===== config.mk =====
export PLATFORM = ihp-sg13g2
export DESIGN_NAME = fifo_uart_tx_flat
export DESIGN_NICKNAME = d
export VERILOG_FILES = /design/src/rtl/uart_pkg.sv /design/src/rtl/fifo_uart_tx_if.sv /design/src/rtl/uart_baud_cnt.sv /design/src/rtl/fifo_uart_tx.sv /design/src/flat_wrapper.sv
export SDC_FILE = /design/constraint.sdc
export NUM_CORES = 1
export LEC_CHECK = 0
export BUFFER_PORTS_ARGS = -buffer_cell sg13g2_buf_2
export CORE_MARGIN = 18
export CORE_UTILIZATION = 40
export CTS_CLUSTER_SIZE = 8
export DETAILED_ROUTE_END_ITERATION = 8
export HOLD_SLACK_MARGIN = 0.03
export PLACE_DENSITY_LB_ADDON = 0.08
export SKIP_LAST_GASP = 1
export SLEW_MARGIN = 20
export SYNTH_ARGS = -nofsm -noshare
export SYNTH_HDL_FRONTEND = slang
export SYNTH_SLANG_ARGS = --single-unit

===== constraint.sdc =====
create_clock -name clk -period 1.2 [get_ports clk]
set_input_delay 0.24 -clock clk [delete_from_list [all_inputs] [get_ports clk]]
set_output_delay 0.24 -clock clk [all_outputs]
set_load 0.005 [all_outputs]

===== src/rtl/uart_pkg.sv =====
// Shared UART types and line levels for the FIFO drain transmitter and the
// future receive side.
package uart_pkg;

  typedef enum logic [2:0] {
    IDLE,
    POP,
    WAIT,
    START,
    DATA,
    STOP
  } tx_state_e;

  localparam logic START_BIT = 1'b0;
  localparam logic STOP_BIT  = 1'b1;

endpackage


===== src/rtl/fifo_uart_tx_if.sv =====
// FIFO read port as seen by its single reader (master) and by the FIFO (slave).
interface fifo_uart_tx_if #(
  parameter int DATA_W = 8
);

  logic              fifo_r_en;
  logic              fifo_empty;
  logic [DATA_W-1:0] fifo_data;

  modport master (
    output fifo_r_en,
    input  fifo_empty,
    input  fifo_data
  );

  modport slave (
    input  fifo_r_en,
    output fifo_empty,
    output fifo_data
  );

endinterface


===== src/rtl/uart_baud_cnt.sv =====
// Free-running bit-period counter with synchronous clear and a terminal-count
// flag; shared between the UART transmit and receive paths.
module uart_baud_cnt #(
  parameter int CLKS_PER_BIT = 16
) (
  input  logic                            clk,
  input  logic                            rst_n,
  input  logic                            clear,
  output logic [$clog2(CLKS_PER_BIT)-1:0] cnt,
  output logic                            tick
);

  localparam int CNT_W = $clog2(CLKS_PER_BIT);
  localparam logic [CNT_W-1:0] TERMINAL = CNT_W'(CLKS_PER_BIT - 1);
  localparam logic [CNT_W-1:0] CNT_ONE  = CNT_W'(1);

  assign tick = (cnt == TERMINAL);

  always_ff @(posedge clk or negedge rst_n) begin
    if (!rst_n) begin
      cnt <= '0;
    end else if (clear || tick) begin
      cnt <= '0;
    end else begin
      cnt <= cnt + CNT_ONE;
    end
  end

endmodule


===== src/rtl/fifo_uart_tx.sv =====
// Drains the byte FIFO one entry at a time and sends each byte as a UART 8N1
// frame on tx. Every output is a flop fed from the next-state decode.
module fifo_uart_tx
  import uart_pkg::*;
#(
  parameter int CLKS_PER_BIT = 16,
  parameter int DATA_W       = 8
) (
  input  logic                  clk,
  input  logic                  rst_n,
  input  logic                  tx_en,
  fifo_uart_tx_if.master        fif,
  output logic                  tx,
  output logic                  busy,
  output logic                  byte_done
);

  localparam int CNT_W = $clog2(CLKS_PER_BIT);
  localparam int IDX_W = $clog2(DATA_W);
  localparam logic [CNT_W-1:0] PRE_TERMINAL = CNT_W'(CLKS_PER_BIT - 2);
  localparam logic [IDX_W-1:0] LAST_BIT     = IDX_W'(DATA_W - 1);
  localparam logic [IDX_W-1:0] IDX_ONE      = IDX_W'(1);

  tx_state_e         state;
  tx_state_e         state_next;
  logic [DATA_W-1:0] shreg;
  logic [DATA_W-1:0] shreg_next;
  logic [IDX_W-1:0]  bit_idx;
  logic [IDX_W-1:0]  bit_idx_next;
  logic [CNT_W-1:0]  cnt;
  logic              tick;
  logic              tx_next;
  logic              r_en_next;
  logic              busy_next;
  logic              done_next;

  // Restarting the count on every state change keeps each bit a full period.
  uart_baud_cnt #(
    .CLKS_PER_BIT(CLKS_PER_BIT)
  ) u_baud (
    .clk   (clk),
    .rst_n (rst_n),
    .clear (state_next != state),
    .cnt   (cnt),
    .tick  (tick)
  );

  always_comb begin
    state_next   = state;
    shreg_next   = shreg;
    bit_idx_next = bit_idx;
    case (state)
      IDLE: begin
        if (tx_en && !fif.fifo_empty) begin
          state_next = POP;
        end
      end
      POP: begin
        state_next = WAIT;
      end
      WAIT: begin
        shreg_next = fif.fifo_data;
        state_next = START;
      end
      START: begin
        if (tick) begin
          state_next   = DATA;
          bit_idx_next = '0;
        end
      end
      DATA: begin
        if (tick) begin
          shreg_next = shreg >> 1;
          if (bit_idx == LAST_BIT) begin
            state_next = STOP;
          end else begin
            bit_idx_next = bit_idx + IDX_ONE;
          end
        end
      end
      STOP: begin
        if (tick) begin
          state_next = IDLE;
        end
      end
      default: begin
        state_next = IDLE;
      end
    endcase
  end

  // Outputs are decoded from the upcoming state so they line up with it after the edge.
  always_comb begin
    tx_next = STOP_BIT;
    case (state_next)
      START:   tx_next = START_BIT;
      DATA:    tx_next = shreg_next[0];
      default: tx_next = STOP_BIT;
    endcase
    r_en_next = (state_next == POP);
    busy_next = (state_next != IDLE);
    done_next = (state == STOP) && (cnt == PRE_TERMINAL);
  end

  always_ff @(posedge clk or negedge rst_n) begin
    if (!rst_n) begin
      state         <= IDLE;
      shreg         <= '0;
      bit_idx       <= '0;
      tx            <= STOP_BIT;
      fif.fifo_r_en <= 1'b0;
      busy          <= 1'b0;
      byte_done     <= 1'b0;
    end else begin
      state         <= state_next;
      shreg         <= shreg_next;
      bit_idx       <= bit_idx_next;
      tx            <= tx_next;
      fif.fifo_r_en <= r_en_next;
      busy          <= busy_next;
      byte_done     <= done_next;
    end
  end

endmodule


===== src/flat_wrapper.sv =====
// flat-port wrapper written by rule: the top's interface ports become plain ports
module fifo_uart_tx_flat import uart_pkg::*;
#(
  parameter int CLKS_PER_BIT = 16,
  parameter int DATA_W       = 8
)
  (clk, rst_n, tx_en, tx, busy, byte_done, fif_fifo_r_en, fif_fifo_empty, fif_fifo_data);
  fifo_uart_tx_if #(.DATA_W(DATA_W)) fif_i ();
  input  logic clk;
  input  logic rst_n;
  input  logic tx_en;
  output logic tx;
  output logic busy;
  output logic byte_done;
  output wire logic [$bits(fif_i.fifo_r_en)-1:0] fif_fifo_r_en;
  input wire logic [$bits(fif_i.fifo_empty)-1:0] fif_fifo_empty;
  input wire logic [$bits(fif_i.fifo_data)-1:0] fif_fifo_data;
  assign fif_fifo_r_en = fif_i.fifo_r_en;
  assign fif_i.fifo_empty = fif_fifo_empty;
  assign fif_i.fifo_data = fif_fifo_data;
  fifo_uart_tx #(.CLKS_PER_BIT(CLKS_PER_BIT), .DATA_W(DATA_W)) u_core (.clk(clk), .rst_n(rst_n), .tx_en(tx_en), .fif(fif_i), .tx(tx), .busy(busy), .byte_done(byte_done));
endmodule

===== ihp-sg13g2_excerpts/config.mk =====
# Excerpt of ihp-sg13g2/config.mk
# The design's config.mk overrides what is set with ?=.
export DONT_USE_CELLS += \
sg13g2_lgcp_1 \
sg13g2_sighold \
sg13g2_slgcp_1 \
sg13g2_dfrbp_2
export IO_PLACER_V ?= Metal2
export IO_PLACER_H ?= Metal3
export MIN_ROUTING_LAYER    ?= Metal2
export MAX_ROUTING_LAYER    ?= Metal5

===== ihp-sg13g2_excerpts/tech.lef =====
# Excerpt of ihp-sg13g2/lef/sg13g2_tech.lef
LAYER Metal2
  TYPE ROUTING ;
  DIRECTION VERTICAL ;
  PITCH 0.48 ;
  WIDTH 0.20 ;
END Metal2
LAYER Metal3
  TYPE ROUTING ;
  DIRECTION HORIZONTAL ;
  PITCH 0.42 ;
  WIDTH 0.20 ;
END Metal3
LAYER Metal4
  TYPE ROUTING ;
  DIRECTION VERTICAL ;
  PITCH 0.48 ;
  WIDTH 0.20 ;
END Metal4
LAYER Metal5
  TYPE ROUTING ;
  DIRECTION HORIZONTAL ;
  PITCH 0.42 ;
  WIDTH 0.20 ;
END Metal5
# Excerpt of ihp-sg13g2/lef/sg13g2_stdcell.lef
SITE CoreSite
  CLASS CORE ;
  SIZE 0.48 BY 3.78 ;
END CoreSite

===== ihp-sg13g2_excerpts/setRC.tcl =====
# Excerpt of ihp-sg13g2/setRC.tcl
# Resistance in kohm and capacitance in pF, per um of wire. Final timing uses extracted values instead.
set_layer_rc -layer Metal2 -resistance 2.53519E-03 -capacitance 1.69121E-04
set_layer_rc -layer Metal3 -resistance 1.54329E-03 -capacitance 1.82832E-04
set_layer_rc -layer Metal4 -resistance 6.31424E-04 -capacitance 1.66454E-04
set_layer_rc -layer Metal5 -resistance 6.84051E-04 -capacitance 8.57431E-05
set_wire_rc -signal -resistance 2.07259E-03 -capacitance 1.73072E-04
set_wire_rc -clock -resistance 2.48603E-03 -capacitance 1.44812E-04

===== ihp-sg13g2_excerpts/cells.lib =====
/* Excerpt of the cell library that the flow read, with its values unchanged. Cells: for some kinds
   of gate, the type with the most total area after synthesis of run 1. Some cells of the worst
   setup path after layout of run 1 are included. Some of that path's arcs have their delay table,
   with only the index points near the path's slews and loads. Of an arc's conditions, only those
   that set its delay on the path are kept. Other cells, attributes and tables are omitted. */
/* ihp-sg13g2/lib/sg13g2_stdcell_typ_1p20V_25C.lib */
library (sg13g2_stdcell_typ_1p20V_25C) {
  delay_model : table_lookup;
  capacitive_load_unit (1,pf);
  leakage_power_unit : "1pW";
  time_unit : "1ns";
  voltage_unit : "1V";
  input_threshold_pct_fall : 50;
  input_threshold_pct_rise : 50;
  nom_temperature : 25;
  nom_voltage : 1.2;
  output_threshold_pct_fall : 50;
  output_threshold_pct_rise : 50;
  slew_lower_threshold_pct_fall : 20;
  slew_lower_threshold_pct_rise : 20;
  slew_upper_threshold_pct_fall : 80;
  slew_upper_threshold_pct_rise : 80;
  operating_conditions (sg13g2_stdcell_typ_1p20V_25C) {
    process : 1;
    temperature : 25;
    voltage : 1.2;
  }
  lu_table_template (TIMING_DELAY_7x7ds1) {
    variable_1 : input_net_transition;
    variable_2 : total_output_net_capacitance;
  }
  cell (sg13g2_a221oi_1) {
    area : 14.5152;
    pin (Y) {
      direction : "output";
      function : "!((A1*A2)+(B1*B2)+C1)";
      max_capacitance : 0.3;
      timing () {
        related_pin : "B2";
        timing_sense : negative_unate;
        timing_type : combinational;
        when : "(A1 * !A2 * B1 * !C1)";
        cell_rise (TIMING_DELAY_7x7ds1) {
          index_1 ("0.0186, 0.0966, 0.174");
          index_2 ("0.001, 0.0234, 0.039");
          values ( \
            "0.107336, 0.3069, 0.444153", \
            "0.136267, 0.33759, 0.475176", \
            "0.157489, 0.364341, 0.502094" \
          );
        }
      }
    }
    pin (A1) {
      direction : "input";
      capacitance : 0.00296655;
    }
    pin (A2) {
      direction : "input";
      capacitance : 0.00300247;
    }
    pin (B1) {
      direction : "input";
      capacitance : 0.00292453;
    }
    pin (B2) {
      direction : "input";
      capacitance : 0.00302059;
    }
    pin (C1) {
      direction : "input";
      capacitance : 0.0028559;
    }
  }
  cell (sg13g2_and4_2) {
    area : 16.3296;
    pin (X) {
      direction : "output";
      function : "(A*B*C*D)";
      max_capacitance : 0.6;
      timing () {
        related_pin : "C";
        timing_sense : positive_unate;
        timing_type : combinational;
        cell_rise (TIMING_DELAY_7x7ds1) {
          index_1 ("0.0966, 0.174, 0.3294");
          index_2 ("0.001, 0.0468, 0.078");
          values ( \
            "0.193103, 0.292539, 0.340481", \
            "0.216531, 0.317117, 0.364783", \
            "0.254728, 0.358528, 0.406767" \
          );
        }
      }
    }
    pin (A) {
      direction : "input";
      capacitance : 0.00237367;
    }
    pin (B) {
      direction : "input";
      capacitance : 0.00249258;
    }
    pin (C) {
      direction : "input";
      capacitance : 0.00249039;
    }
    pin (D) {
      direction : "input";
      capacitance : 0.0024971;
    }
  }
  cell (sg13g2_dfrbpq_1) {
    area : 48.9888;
    cell_leakage_power : 510.516;
    pin (Q) {
      direction : "output";
      function : "IQ";
      max_capacitance : 0.3;
      timing () {
        related_pin : "CLK";
        timing_sense : non_unate;
        timing_type : rising_edge;
        cell_rise (TIMING_DELAY_7x7ds1) {
          index_1 ("0.0186, 0.0966");
          index_2 ("0.001, 0.0234, 0.039");
          values ( \
            "0.156312, 0.221556, 0.264872", \
            "0.193883, 0.259702, 0.303134" \
          );
        }
      }
    }
    pin (CLK) {
      direction : "input";
      capacitance : 0.00276968;
    }
    pin (D) {
      direction : "input";
      capacitance : 0.00141962;
    }
    pin (RESET_B) {
      direction : "input";
      capacitance : 0.00508666;
    }
    ff (IQ,IQN) {
      clear : "RESET_B'";
      clocked_on : "CLK";
      next_state : "D";
    }
  }
  cell (sg13g2_nand2_1) {
    area : 7.2576;
    cell_leakage_power : 81.2456;
    pin (Y) {
      direction : "output";
      function : "!(A*B)";
      max_capacitance : 0.3;
    }
    pin (A) {
      direction : "input";
      capacitance : 0.00288593;
    }
    pin (B) {
      direction : "input";
      capacitance : 0.00297812;
    }
  }
  cell (sg13g2_nand3_1) {
    area : 9.072;
    pin (Y) {
      direction : "output";
      function : "!(A*B*C)";
      max_capacitance : 0.3;
      timing () {
        related_pin : "B";
        timing_sense : negative_unate;
        timing_type : combinational;
        cell_fall (TIMING_DELAY_7x7ds1) {
          index_1 ("0.0186, 0.0966, 0.174, 0.3294");
          index_2 ("0.001, 0.0234");
          values ( \
            "0.0533148, 0.188643", \
            "0.0793009, 0.223065", \
            "0.0964369, 0.254611", \
            "0.119542, 0.308527" \
          );
        }
      }
    }
    pin (A) {
      direction : "input";
      capacitance : 0.00287977;
    }
    pin (B) {
      direction : "input";
      capacitance : 0.00300949;
    }
    pin (C) {
      direction : "input";
      capacitance : 0.00297917;
    }
  }
  cell (sg13g2_o21ai_1) {
    area : 9.072;
    cell_leakage_power : 126.64;
    pin (Y) {
      direction : "output";
      function : "!((A1+A2)*B1)";
      max_capacitance : 0.3;
    }
    pin (A1) {
      direction : "input";
      capacitance : 0.00337155;
    }
    pin (A2) {
      direction : "input";
      capacitance : 0.0033406;
    }
    pin (B1) {
      direction : "input";
      capacitance : 0.00320963;
    }
  }
}

Use of the excerpt's cells after synthesis of run 1
Cells by type
  dfrbpq_1: number 22, total area 1077.8 sq um
  nand2_1: number 23, total area 166.9 sq um
  o21ai_1: number 10, total area 90.7 sq um
  nand3_1: number 6, total area 54.4 sq um
  and4_2: number 1, total area 16.3 sq um
  a221oi_1: number 1, total area 14.5 sq um
  other types (20): number 52, total area 475.1 sq um
  total: number 115, total area 1895.8 sq um

Worst setup path after layout of run 1, arc by arc
Extracted parasitics: loads include the wires, and delays are computed at the effective capacitance, not at the whole load.
Launch
  path type: register to register
  clock arrival at the launching flip-flop: 0.2000 ns
Arcs
  dfrbpq_1: pins CLK->Q, edge in and out rise->rise, wire delay to the input 0.0000 ns, input slew 0.0625 ns, load 0.0226 pF, arc delay 0.2405 ns, arrival at the output 0.4405 ns
  and4_2: pins C->X, edge in and out rise->rise, wire delay to the input 0.0002 ns, input slew 0.0985 ns, load 0.0179 pF, arc delay 0.2303 ns, arrival at the output 0.6710 ns
  nand3_1: pins B->Y, edge in and out rise->fall, wire delay to the input 0.0002 ns, input slew 0.0690 ns, load 0.0126 pF, arc delay 0.1431 ns, arrival at the output 0.8144 ns
  a221oi_1: pins B2->Y, edge in and out fall->rise, wire delay to the input 0.0001 ns, input slew 0.1413 ns, load 0.0137 pF, arc delay 0.2642 ns, arrival at the output 1.0786 ns
  nand3_1: pins B->Y, edge in and out rise->fall, wire delay to the input 0.0001 ns, input slew 0.2333 ns, load 0.0042 pF, arc delay 0.1296 ns, arrival at the output 1.2083 ns
  nand2_1: pins A->Y, edge in and out fall->rise, wire delay to the input 0.0000 ns, input slew 0.0842 ns, load 0.0024 pF, arc delay 0.0455 ns, arrival at the output 1.2538 ns
At the end point
  arrival: 1.2538 ns
  required time: 1.2882 ns
  path slack: 0.0343 ns

==> impl_results.md, run 1 <==
* Full die area at 11000 um2
* Well tap count at 0
* Seq/Total Area, Yosys at 0.568
* Total power at 0.00125 W
* Nature of the critical path endpoint: register
* Pwr/cell area at 580 nW/um2
* WHS Endpoint: u_core.shreg[7]
* Hpwl dp at 2420 um
* DIE WIDTH at 105 um
* Part of the power in the clock network at 0.196
* Status: completed
* ANT cells at 0
* Max-cap violations at 0
* Grt total ovfl at 0
* WP buf/inv at 0
* Synth area leader: dfrbpq_1
* Worst reg-to-reg setup slack at 30 ps
* Top delay family on crit path: simple AND/OR/NAND/NOR gates
* Top FF cell, synth: dfrbpq_1
* Flops & latches, synth at 22
* VDD IR max at 7.22 mV
* Worst R2R End: u_core.tx
* Slew HR at 0.907
* Max-fanout violation count at 0
* IO Count at 16
* Crit-path slowest cell: a221oi_1
* Starting DRT DRC Count at 61
* Port buffer count at 15
* Final #Nets at 157
* Critical path data arrival time at 1250 ps
* Crit-path max cell delay at 260 ps
* P_int at 0.00107 W
* Fmax achieved at 858 MHz
* Drt via density at 6.01
* Synth warnings at 1
* Clock Skew at 3.49 ps
* Mapped Area at 1900 um2
* CTS clock-pin slew for the worst setup and hold paths at 70 ps
* Final Hold Viols at 0
* CORE AREA at 4380 um2
* CP startpoint kind: register
* Routed wl Metal4 at 11 um
* Skew-Pair Late Insertion Delay at 200 ps
* # fillers at 277
* Largest net degree at the start of global routing at 9
* Worst-Margin Slew at 233 ps
* Net Switching at 0.000177 W
* Final Max Slew Viols at 0
* Post-route cell area at 2150 um2
* Post-synthesis instance total at 115
* Fraction of power spent switching nets at 0.142
* Vias in the first global route at 915
* CP Data Required Time at 1290 ps
* Area share of the largest cell type after synthesis at 0.568
* Initial antenna violation count at 0
* Flop pwr share at 0.777
* Min-delay src: fif_fifo_data[7]
* Dpl cell area at 2060 um2
* Crit-path most repeated cell: nand3_1
* Unique cell type count in the Yosys netlist at 26
* ANT nets after route at 0
* Min Tclk post-route at 1170 ps
* Avg Synthesized Cell Area at 16.5 um2
* Post-Route WL at 3210 um
* Worst Hold Class: input port to register
* Synth area leaders: dfrbpq_1 57%, nand2_1 8.8%, o21ai_1 4.8%
* WS Path Type: register to register
* Metal2 wire length at 1710 um
* WHS Path Cells at 3
* Initial core utilization at 0.433
* Row count at 17
* First-pass GRT wire length at 5370 um
* Most common cell in the netlist: nand2_1
* Final estimated routing congestion in global placement at 0.470
* Htree depth at 2
* Initial DRT Pass Iterations at 4
* Setup-failing EPs final at 0
* Syn nets at 127
* GRT Total Usage at 0.0455
* Most frequent cells after synthesis: 23 x nand2_1, 22 x dfrbpq_1, 10 x inv_1, 10 x o21ai_1, 9 x nor2_1
* Leak pwr at 146 nW
* Share of post-route cells with drive strength above 1 at 0.207
* Clock Path Buffers at 2
* Area growth syn-to-layout at 13.2%
* Critical-path maximum fanout at 5
* Clock sinks at 22
* Reg-to-Reg Start: u_core.u_baud.cnt[2]
* Root buffer cell: buf_2
* Final worst path period share at 0.971
* Logic pwr share at 0.027
* Vias at 872
* Crit path cell chain: and4_2, nand3_1, a221oi_1, nand3_1, nand2_1
* CTS tree: built
* FF-to-FF path depth at 5
* Metal3 wire len at 1480 um
* Num CTS Buffers at 5
* Final core occ at 0.490
* Routed WL per cell at 22.1 um
* Drt drc at 0
* DIE HEIGHT at 105 um
* Hold_buf cts at 0
==> routing by layer <==
layer | global-route usage | vias up | part of all wire
Metal5 | 0 | - | 0
Metal4 | 0 | 0 | 0.0034
Metal3 | 0.0704 | 2 | 0.46
Metal2 | 0.118 | 400 | 0.53
Metal1 | - | 470 | -
==> how the worst max path moves through the flow <==
stage                end  depth (start not counted)                  from
3_3_place_gp   u_core.tx                          5  u_core.u_baud.cnt[0]
5_1_grt        u_core.tx                          5  u_core.u_baud.cnt[2]
3_5_place_dp   u_core.tx                          5  u_core.u_baud.cnt[1]
2_1_floorplan  u_core.tx                          6       u_core.state[1]
4_1_cts        u_core.tx                          5  u_core.u_baud.cnt[0]
6_report       u_core.tx                          5  u_core.u_baud.cnt[2]
==> cells by family (layout without fill, tap and decap cells) <==
family                 Yosys count  after routing  synth area share
buffers and inverters           12             42            0.0402
AND/OR/NAND/NOR                 53             53             0.241
flip-flops                      22             22             0.568
AO/OA/AOI/OAI                   26             26             0.135
XOR/XNOR                         2              2            0.0153
==> timing repair <==
item                       4_1_cts  5_1_grt
setup endpoints to repair        0        1
setup buffers                    0        3
gates resized for setup          0        2
==> power by group through the flow <==
stage,registers (W),clock network (W),logic (W)
floorplan,0.000979,0,0.00000710
global placement,0.000979,0,0.0000327
detailed placement,0.000979,0,0.0000330
CTS,0.000964,0.000252,0.0000330
global route,0.000966,0.000281,0.0000372
finish,0.000968,0.000245,0.0000331
==> layout make-up <==
| cell class | instances | area [um2] | area share |
|---|---|---|---|
| clock buffer | 5 | 45.4 | 0.0211 |
| clock inverter | 2 | 10.9 | 0.00507 |
| inverter | 10 | 54.4 | 0.0254 |
| multi-input combinational | 81 | 742 | 0.346 |
| sequential | 22 | 1080 | 0.504 |
| timing repair buffer | 25 | 212 | 0.0989 |
==> worst min-delay path, delay by kind of cell <==
family / cells / cell delay [ps]
simple gates: 1 / 30
compound gates: 1 / 40
buf+inv: 1 / 60
==> stage by stage <==
stage	std cells	setup TNS, ps	setup WS (ps)	hold WS (ps)
final	145	0	34.3	196
after detailed placement	135	0	75.4	286
after floorplan	115	0	213	265
after CTS	142	0	46.5	197
after global routing	145	-21.5	-21.5	185
after global placement	135	0	154	277
==> placed cells by master, fill, tap and decap left out, drive strengths merged <==
master and instances:
o21ai 10, dfrbpq 22, a22oi 6, xor2 1, or2 1, nor2 11
nand3 6, nor3 3, a221oi 1, xnor2 1, a21o 1, nand4 1
nor2b 2, inv 12, buf 30, and2 2, and4 2, nor4 1
and3 1, nand2 23, a21oi 8
==> registers in the layout (all words and copies together), names as in the netlist <==
signal,count
u_core.state,3
u_core.tx,1
u_core.fif.fifo_r_en,1
u_core.u_baud.cnt,4
u_core.busy,1
u_core.bit_idx,3
u_core.byte_done,1
u_core.shreg,8
(Power assumes the default switching activity.)
==> run 2: changes to the inputs <==
--- a/config.mk
+++ b/config.mk
@@ -12,6 +12,7 @@
 export DETAILED_ROUTE_END_ITERATION = 8
 export HOLD_SLACK_MARGIN = 0.03
 export PLACE_DENSITY_LB_ADDON = 0.08
+export SETUP_SLACK_MARGIN = 0.05
 export SKIP_LAST_GASP = 1
 export SLEW_MARGIN = 20
 export SYNTH_ARGS = -nofsm -noshare
==> impl_results.md, run 2 (synthesis results as in run 1) <==
* Area growth syn-to-layout at 13.1%
* Number of flip-flops in the largest register at 8
* Share of post-route cells with drive strength above 1 at 0.229
* Min-delay src: fif_fifo_data[7]
* Max-cap violations at 0
* IO Count at 16
* Min Tclk post-route at 1080 ps
* Row count at 17
* Logic pwr share at 0.026
* GRT Total Usage at 0.0462
* CP Data Required Time at 1290 ps
* Reg-to-Reg Start: u_core.u_baud.cnt[1]
* Hpwl dp at 2420 um
* Commonest non-fill, non-tap cell in the layout: nand2_1
* Fraction of power spent switching nets at 0.141
* Root buffer cell: buf_2
* CP startpoint kind: register
* ANT cells at 0
* Max-fanout violation count at 0
* Final Hold Viols at 0
* Final worst path period share at 0.897
* CORE AREA at 4380 um2
* Critical-path maximum fanout at 6
* Worst Hold Class: input port to register
* # fillers at 275
* Routed WL per cell at 22.4 um
* Pwr/cell area at 582 nW/um2
* Area of the multi-input gates at 744 um2
* Critical path data arrival time at 1170 ps
* Well tap count at 0
* Post-Route WL at 3230 um
* Leak pwr at 146 nW
* Full die area at 11000 um2
* Post-route cell area at 2140 um2
* Worst-Margin Slew at 218 ps
* P_int at 0.00107 W
* Initial DRT Pass Iterations at 4
* Skew-Pair Late Insertion Delay at 200 ps
* Initial core utilization at 0.433
* Setup-failing EPs final at 0
* Vias in the first global route at 920
* Top flop regs: u_core.shreg x8, u_core.u_baud.cnt x4
* DIE WIDTH at 105 um
* WS Path Type: register to register
* Most flops, register: u_core.shreg
* WHS Path Cells at 3
* Flop pwr share at 0.779
* Grt total ovfl at 0
* Vias at 865
* Clock Skew at 2.85 ps
* CTS clock-pin slew for the worst setup and hold paths at 60 ps
* Slew HR at 0.913
* Hold_buf cts at 0
* Num CTS Buffers at 5
* Clock Path Buffers at 2
* Net Switching at 0.000175 W
* Register Area at 1090 um2
* Final #Nets at 156
* VDD IR max at 6.88 mV
* Status: completed
* ANT nets after route at 0
* Initial antenna violation count at 0
* Starting DRT DRC Count at 50
* Worst R2R End: u_core.tx
* Clock sinks at 22
* Port buffer count at 15
* Drt via density at 6.01
* Htree depth at 2
* Drt drc at 0
* Dpl cell area at 2060 um2
* Worst reg-to-reg setup slack at 120 ps
* FF-to-FF path depth at 5
* DIE HEIGHT at 105 um
* RSZ-0062 raised after global routing: no
* First-pass GRT wire length at 5470 um
* Fmax achieved at 929 MHz
* Part of the power in the clock network at 0.195
* Final estimated routing congestion in global placement at 0.470
* WHS Endpoint: u_core.shreg[7]
* CTS tree: built
* Most frequent cells in the layout: 23 x nand2_1, 22 x buf_2, 18 x dfrbpq_1
* Largest net degree at the start of global routing at 9
* Final Max Slew Viols at 0
* Post-route setup TNS at 0 ps
* Nature of the critical path endpoint: register
[run 2: changes by cell type in the layout (fill, tap and decap cells not counted)]
cell	delta
and2_1	-1
and2_2	+1
buf_1	-1
dfrbpq_1	-2
dfrbpq_2	+2
[run 2: per-stage QoR]
stage               power [W]  utilization  instances  worst slack, ps  hold slack [ps]
finish                0.00125        0.490        144              123              197
global placement      0.00101        0.471        135              154              277
global route          0.00129        0.490        144             52.6              185
CTS                   0.00125        0.488        144              101              197
detailed placement    0.00101        0.471        135             75.4              286
floorplan            0.000986            -        115              213              265
[run 2: layer usage]
| metal | GRT usage | vias up | routed length (um) |
|---|---|---|---|
| Metal5 | 0 | - | 0 |
| Metal4 | 0 | 0 | 21 |
| Metal3 | 0.0707 | 7 | 1490 |
| Metal2 | 0.120 | 392 | 1720 |
| Metal1 | - | 466 | - |
[run 2: critical path, cell delays in order, from the launching register on]
cell and delay, ps:
dfrbpq_2 230, and4_2 210, nand3_1 120, a221oi_1 230, nand3_1 120, nand2_1 40
[run 2: repair_timing]
| item | 4_1_cts | 5_1_grt |
|---|---|---|
| endpoints found under the setup margin | 1 | 5 |
| endpoints found under the hold margin | 0 | 0 |
| pin swaps | 1 | 2 |
| gates resized for setup | 1 | 4 |
| setup buffers | 2 | 0 |
[run 2: power by group through the flow]
stage	combinational (W)	sequential, W	clock [W]
after global routing	0.0000371	0.000969	0.000281
after detailed placement	0.0000330	0.000979	0
after CTS	0.0000336	0.000966	0.000252
after global placement	0.0000327	0.000979	0
final	0.0000330	0.000971	0.000243
after floorplan	0.00000710	0.000979	0
[run 2: final cells by class]
class                   count  share of cell area
inverters                  10              0.0254
repair buffers             24              0.0956
flip-flops and latches     22               0.506
clock buffers               5              0.0212
multi-input cells          81               0.347
clock inverters             2             0.00508
[run 2: worst max-delay path by stage]
| stage | from | endpoint | cells past startpoint |
|---|---|---|---|
| detailed placement | u_core.u_baud.cnt[1] | u_core.tx | 5 |
| global route | u_core.u_baud.cnt[0] | u_core.tx | 5 |
| finish | u_core.u_baud.cnt[1] | u_core.tx | 5 |
| global placement | u_core.u_baud.cnt[0] | u_core.tx | 5 |
| floorplan | u_core.state[1] | u_core.tx | 6 |
| CTS | u_core.u_baud.cnt[1] | u_core.tx | 5 |
==> run 3: changes to the inputs <==
--- a/config.mk
+++ b/config.mk
@@ -5,6 +5,7 @@
 export SDC_FILE = /design/constraint.sdc
 export NUM_CORES = 1
 export LEC_CHECK = 0
+export ABC_AREA = 1
 export BUFFER_PORTS_ARGS = -buffer_cell sg13g2_buf_2
 export CORE_MARGIN = 18
 export CORE_UTILIZATION = 40
==> impl_results.md, run 3 <==
* Crit-path slowest cell: dfrbpq_1
* Post-synthesis instance total at 113
* Starting DRT DRC Count at 74
* Initial DRT Pass Iterations at 4
* CTS clock-pin slew for the worst setup and hold paths at 70 ps
* Critical path data arrival time at 1150 ps
* Initial antenna violation count at 0
* Nature of the critical path endpoint: register
* Critical-path maximum fanout at 6
* Unique cell type count in the Yosys netlist at 20
* Well tap count at 0
* Reg-to-Reg Start: u_core.u_baud.cnt[2]
* Drt via density at 5.54
* Initial core utilization at 0.423
* Status: completed
* VDD IR max at 4.21 mV
* DIE WIDTH at 104 um
* Routed WL per cell at 21.1 um
* Dpl cell area at 1980 um2
* Area share of the largest cell type after synthesis at 0.591
* Most common cell in the netlist: dfrbpq_1
* CORE AREA at 4320 um2
* Syn nets at 125
* Clock sinks at 22
* Worst R2R End: u_core.bit_idx[1]
* Worst setup path startpoint: u_core.u_baud.cnt[2]
* Most flops, register: u_core.shreg
* Htree depth at 2
* Share of post-route cells with drive strength above 1 at 0.238
* Post-route cell area at 2130 um2
* Leak pwr at 148 nW
* Crit path cell chain: nand2_1, nor2_2, buf_1, nand3b_1, a21oi_2, nor2_1, a21oi_1
* Worst Hold Class: input port to register
* ANT cells at 0
* CP startpoint kind: register
* Port buffer count at 15
* Worst setup path end: u_core.bit_idx[1]
* Most frequent cells after synthesis: 22 x dfrbpq_1, 19 x inv_1, 16 x nand2_1, 13 x nor2_1, 7 x o21ai_1
* Metal3 wire len at 1220 um
* Seq/Total Area, Yosys at 0.591
* DIE HEIGHT at 104 um
* Final Hold Viols at 0
* Crit-path max cell delay at 210 ps
* Worst reg-to-reg setup slack at 130 ps
* GRT Total Usage at 0.0429
* Full die area at 10700 um2
* Hpwl dp at 2140 um
* First-pass GRT wire length at 4850 um
* Number of flip-flops in the largest register at 8
* Vias in the first global route at 837
* Clock Path Buffers at 2
* Non-Filler Instances at 147
* Top flop regs: u_core.shreg x8, u_core.u_baud.cnt x4
* Placed Cells at 130
* Final estimated routing congestion in global placement at 0.473
* Highest Signal Layer: Metal4
* Grt total ovfl at 0
* Final Max Slew Viols at 0
* Metal2 wire length at 1730 um
* Row count at 17
* Most frequent cells in the layout: 21 x inv_1, 21 x buf_2, 20 x dfrbpq_1
* Vias at 815
* Final #Nets at 159
* Max-fanout violation count at 0
* Largest net degree at the start of global routing at 9
* Area growth syn-to-layout at 16.5%
* Post-Route WL at 3100 um
* Pwr/cell area at 585 nW/um2
* Avg Synthesized Cell Area at 16.2 um2
* Worst-Margin Slew at 232 ps
* Synth area leader: dfrbpq_1
* RSZ-0062 raised after global routing: no
* FF-to-FF path depth at 7
* Mapped Area at 1830 um2
* Synth warnings at 1
* Skew-Pair Late Insertion Delay at 200 ps
* Max-cap violations at 0
* Final worst path period share at 0.892
* Synth area leaders: dfrbpq_1 59%, nand2_1 6.4%, inv_1 5.7%
* Post-route setup TNS at 0 ps
* Setup-failing EPs final at 0
* WS Path Type: register to register
* Clock Skew at 8.34 ps
* IO Count at 16
* Num CTS Buffers at 5
* Min Tclk post-route at 1070 ps
* Slew HR at 0.907
* CP Data Required Time at 1280 ps
* Drt drc at 0
* CTS tree: built
* Fmax achieved at 934 MHz
* Routed wl Metal4 at 145 um
* Top FF cell, synth: dfrbpq_1
* Flops & latches, synth at 22
* Root buffer cell: buf_2
* ANT nets after route at 0
## run 3: cell types whose count changed after synthesis, moves of 2 or more
cell	before	now
a21oi_1	8	6
inv_1	10	19
nand2_1	23	16
nand2_2	0	4
nand2b_1	0	3
nor2_1	9	13
o21ai_1	10	7
## run 3: how the worst min path moves through the flow
| stage | to | from | cells past startpoint | slack [ps] |
|---|---|---|---|---|
| after floorplan | u_core.u_baud.cnt[3] | u_core.u_baud.cnt[3] | 2 | 270 |
| after global placement | u_core.bit_idx[2] | u_core.bit_idx[2] | 2 | 290 |
| after detailed placement | u_core.u_baud.cnt[3] | u_core.u_baud.cnt[3] | 2 | 280 |
| after CTS | u_core.fif.fifo_r_en | tx_en | 3 | 200 |
| after global routing | u_core.fif.fifo_r_en | tx_en | 3 | 180 |
| final | u_core.fif.fifo_r_en | tx_en | 3 | 210 |
## run 3: metrics by stage
step | power (W) | hold WS [ps] | setup WS (ps) | util
finish | 0.00124 | 207 | 130 | 0.492
global route | 0.00129 | 180 | 18.0 | 0.492
CTS | 0.00125 | 196 | 89.3 | 0.471
detailed placement | 0.00101 | 282 | 113 | 0.458
global placement | 0.00101 | 285 | 164 | 0.458
floorplan | 0.000989 | 266 | 292 | -
## run 3: metal layers
layer,vias to the layer above,track usage
Metal1,444,-
Metal2,344,0.109
Metal3,27,0.0680
Metal4,0,0
Metal5,-,0
## run 3: cell type report
cell class,instances,area [um2]
Clock inverter,2,10.9
Sequential cell,22,1080
Inverter,20,111
Fill cell,254,2190
Timing Repair Buffer,27,225
Clock buffer,5,45.4
Multi-Input combinational cell,71,653
## run 3: worst max-delay path: cells and delay by family, from the launching register on
family          cells  cell delay (ps)
flops               1              210
compound gates      2              170
buf+inv             1              120
simple gates        4              450
## run 3: timing repair
item | CTS | global route
hold buffers | 0 | 0
endpoints found under the hold margin | 0 | 0
endpoints found under the setup margin | 0 | 9
resized for setup | 0 | 6
setup buffers | 0 | 10
## run 3: power by group
group / internal [W] / switching [W]
registers: 0.000963 / 0.00000355
clock network: 0.0000883 / 0.000153
logic: 0.0000171 / 0.0000184
## run 3: cells by family after synthesis
family          share of synthesized area
buf+inv                            0.0606
simple gates                        0.233
xor+xnor                           0.0159
compound gates                      0.100
flops                               0.591
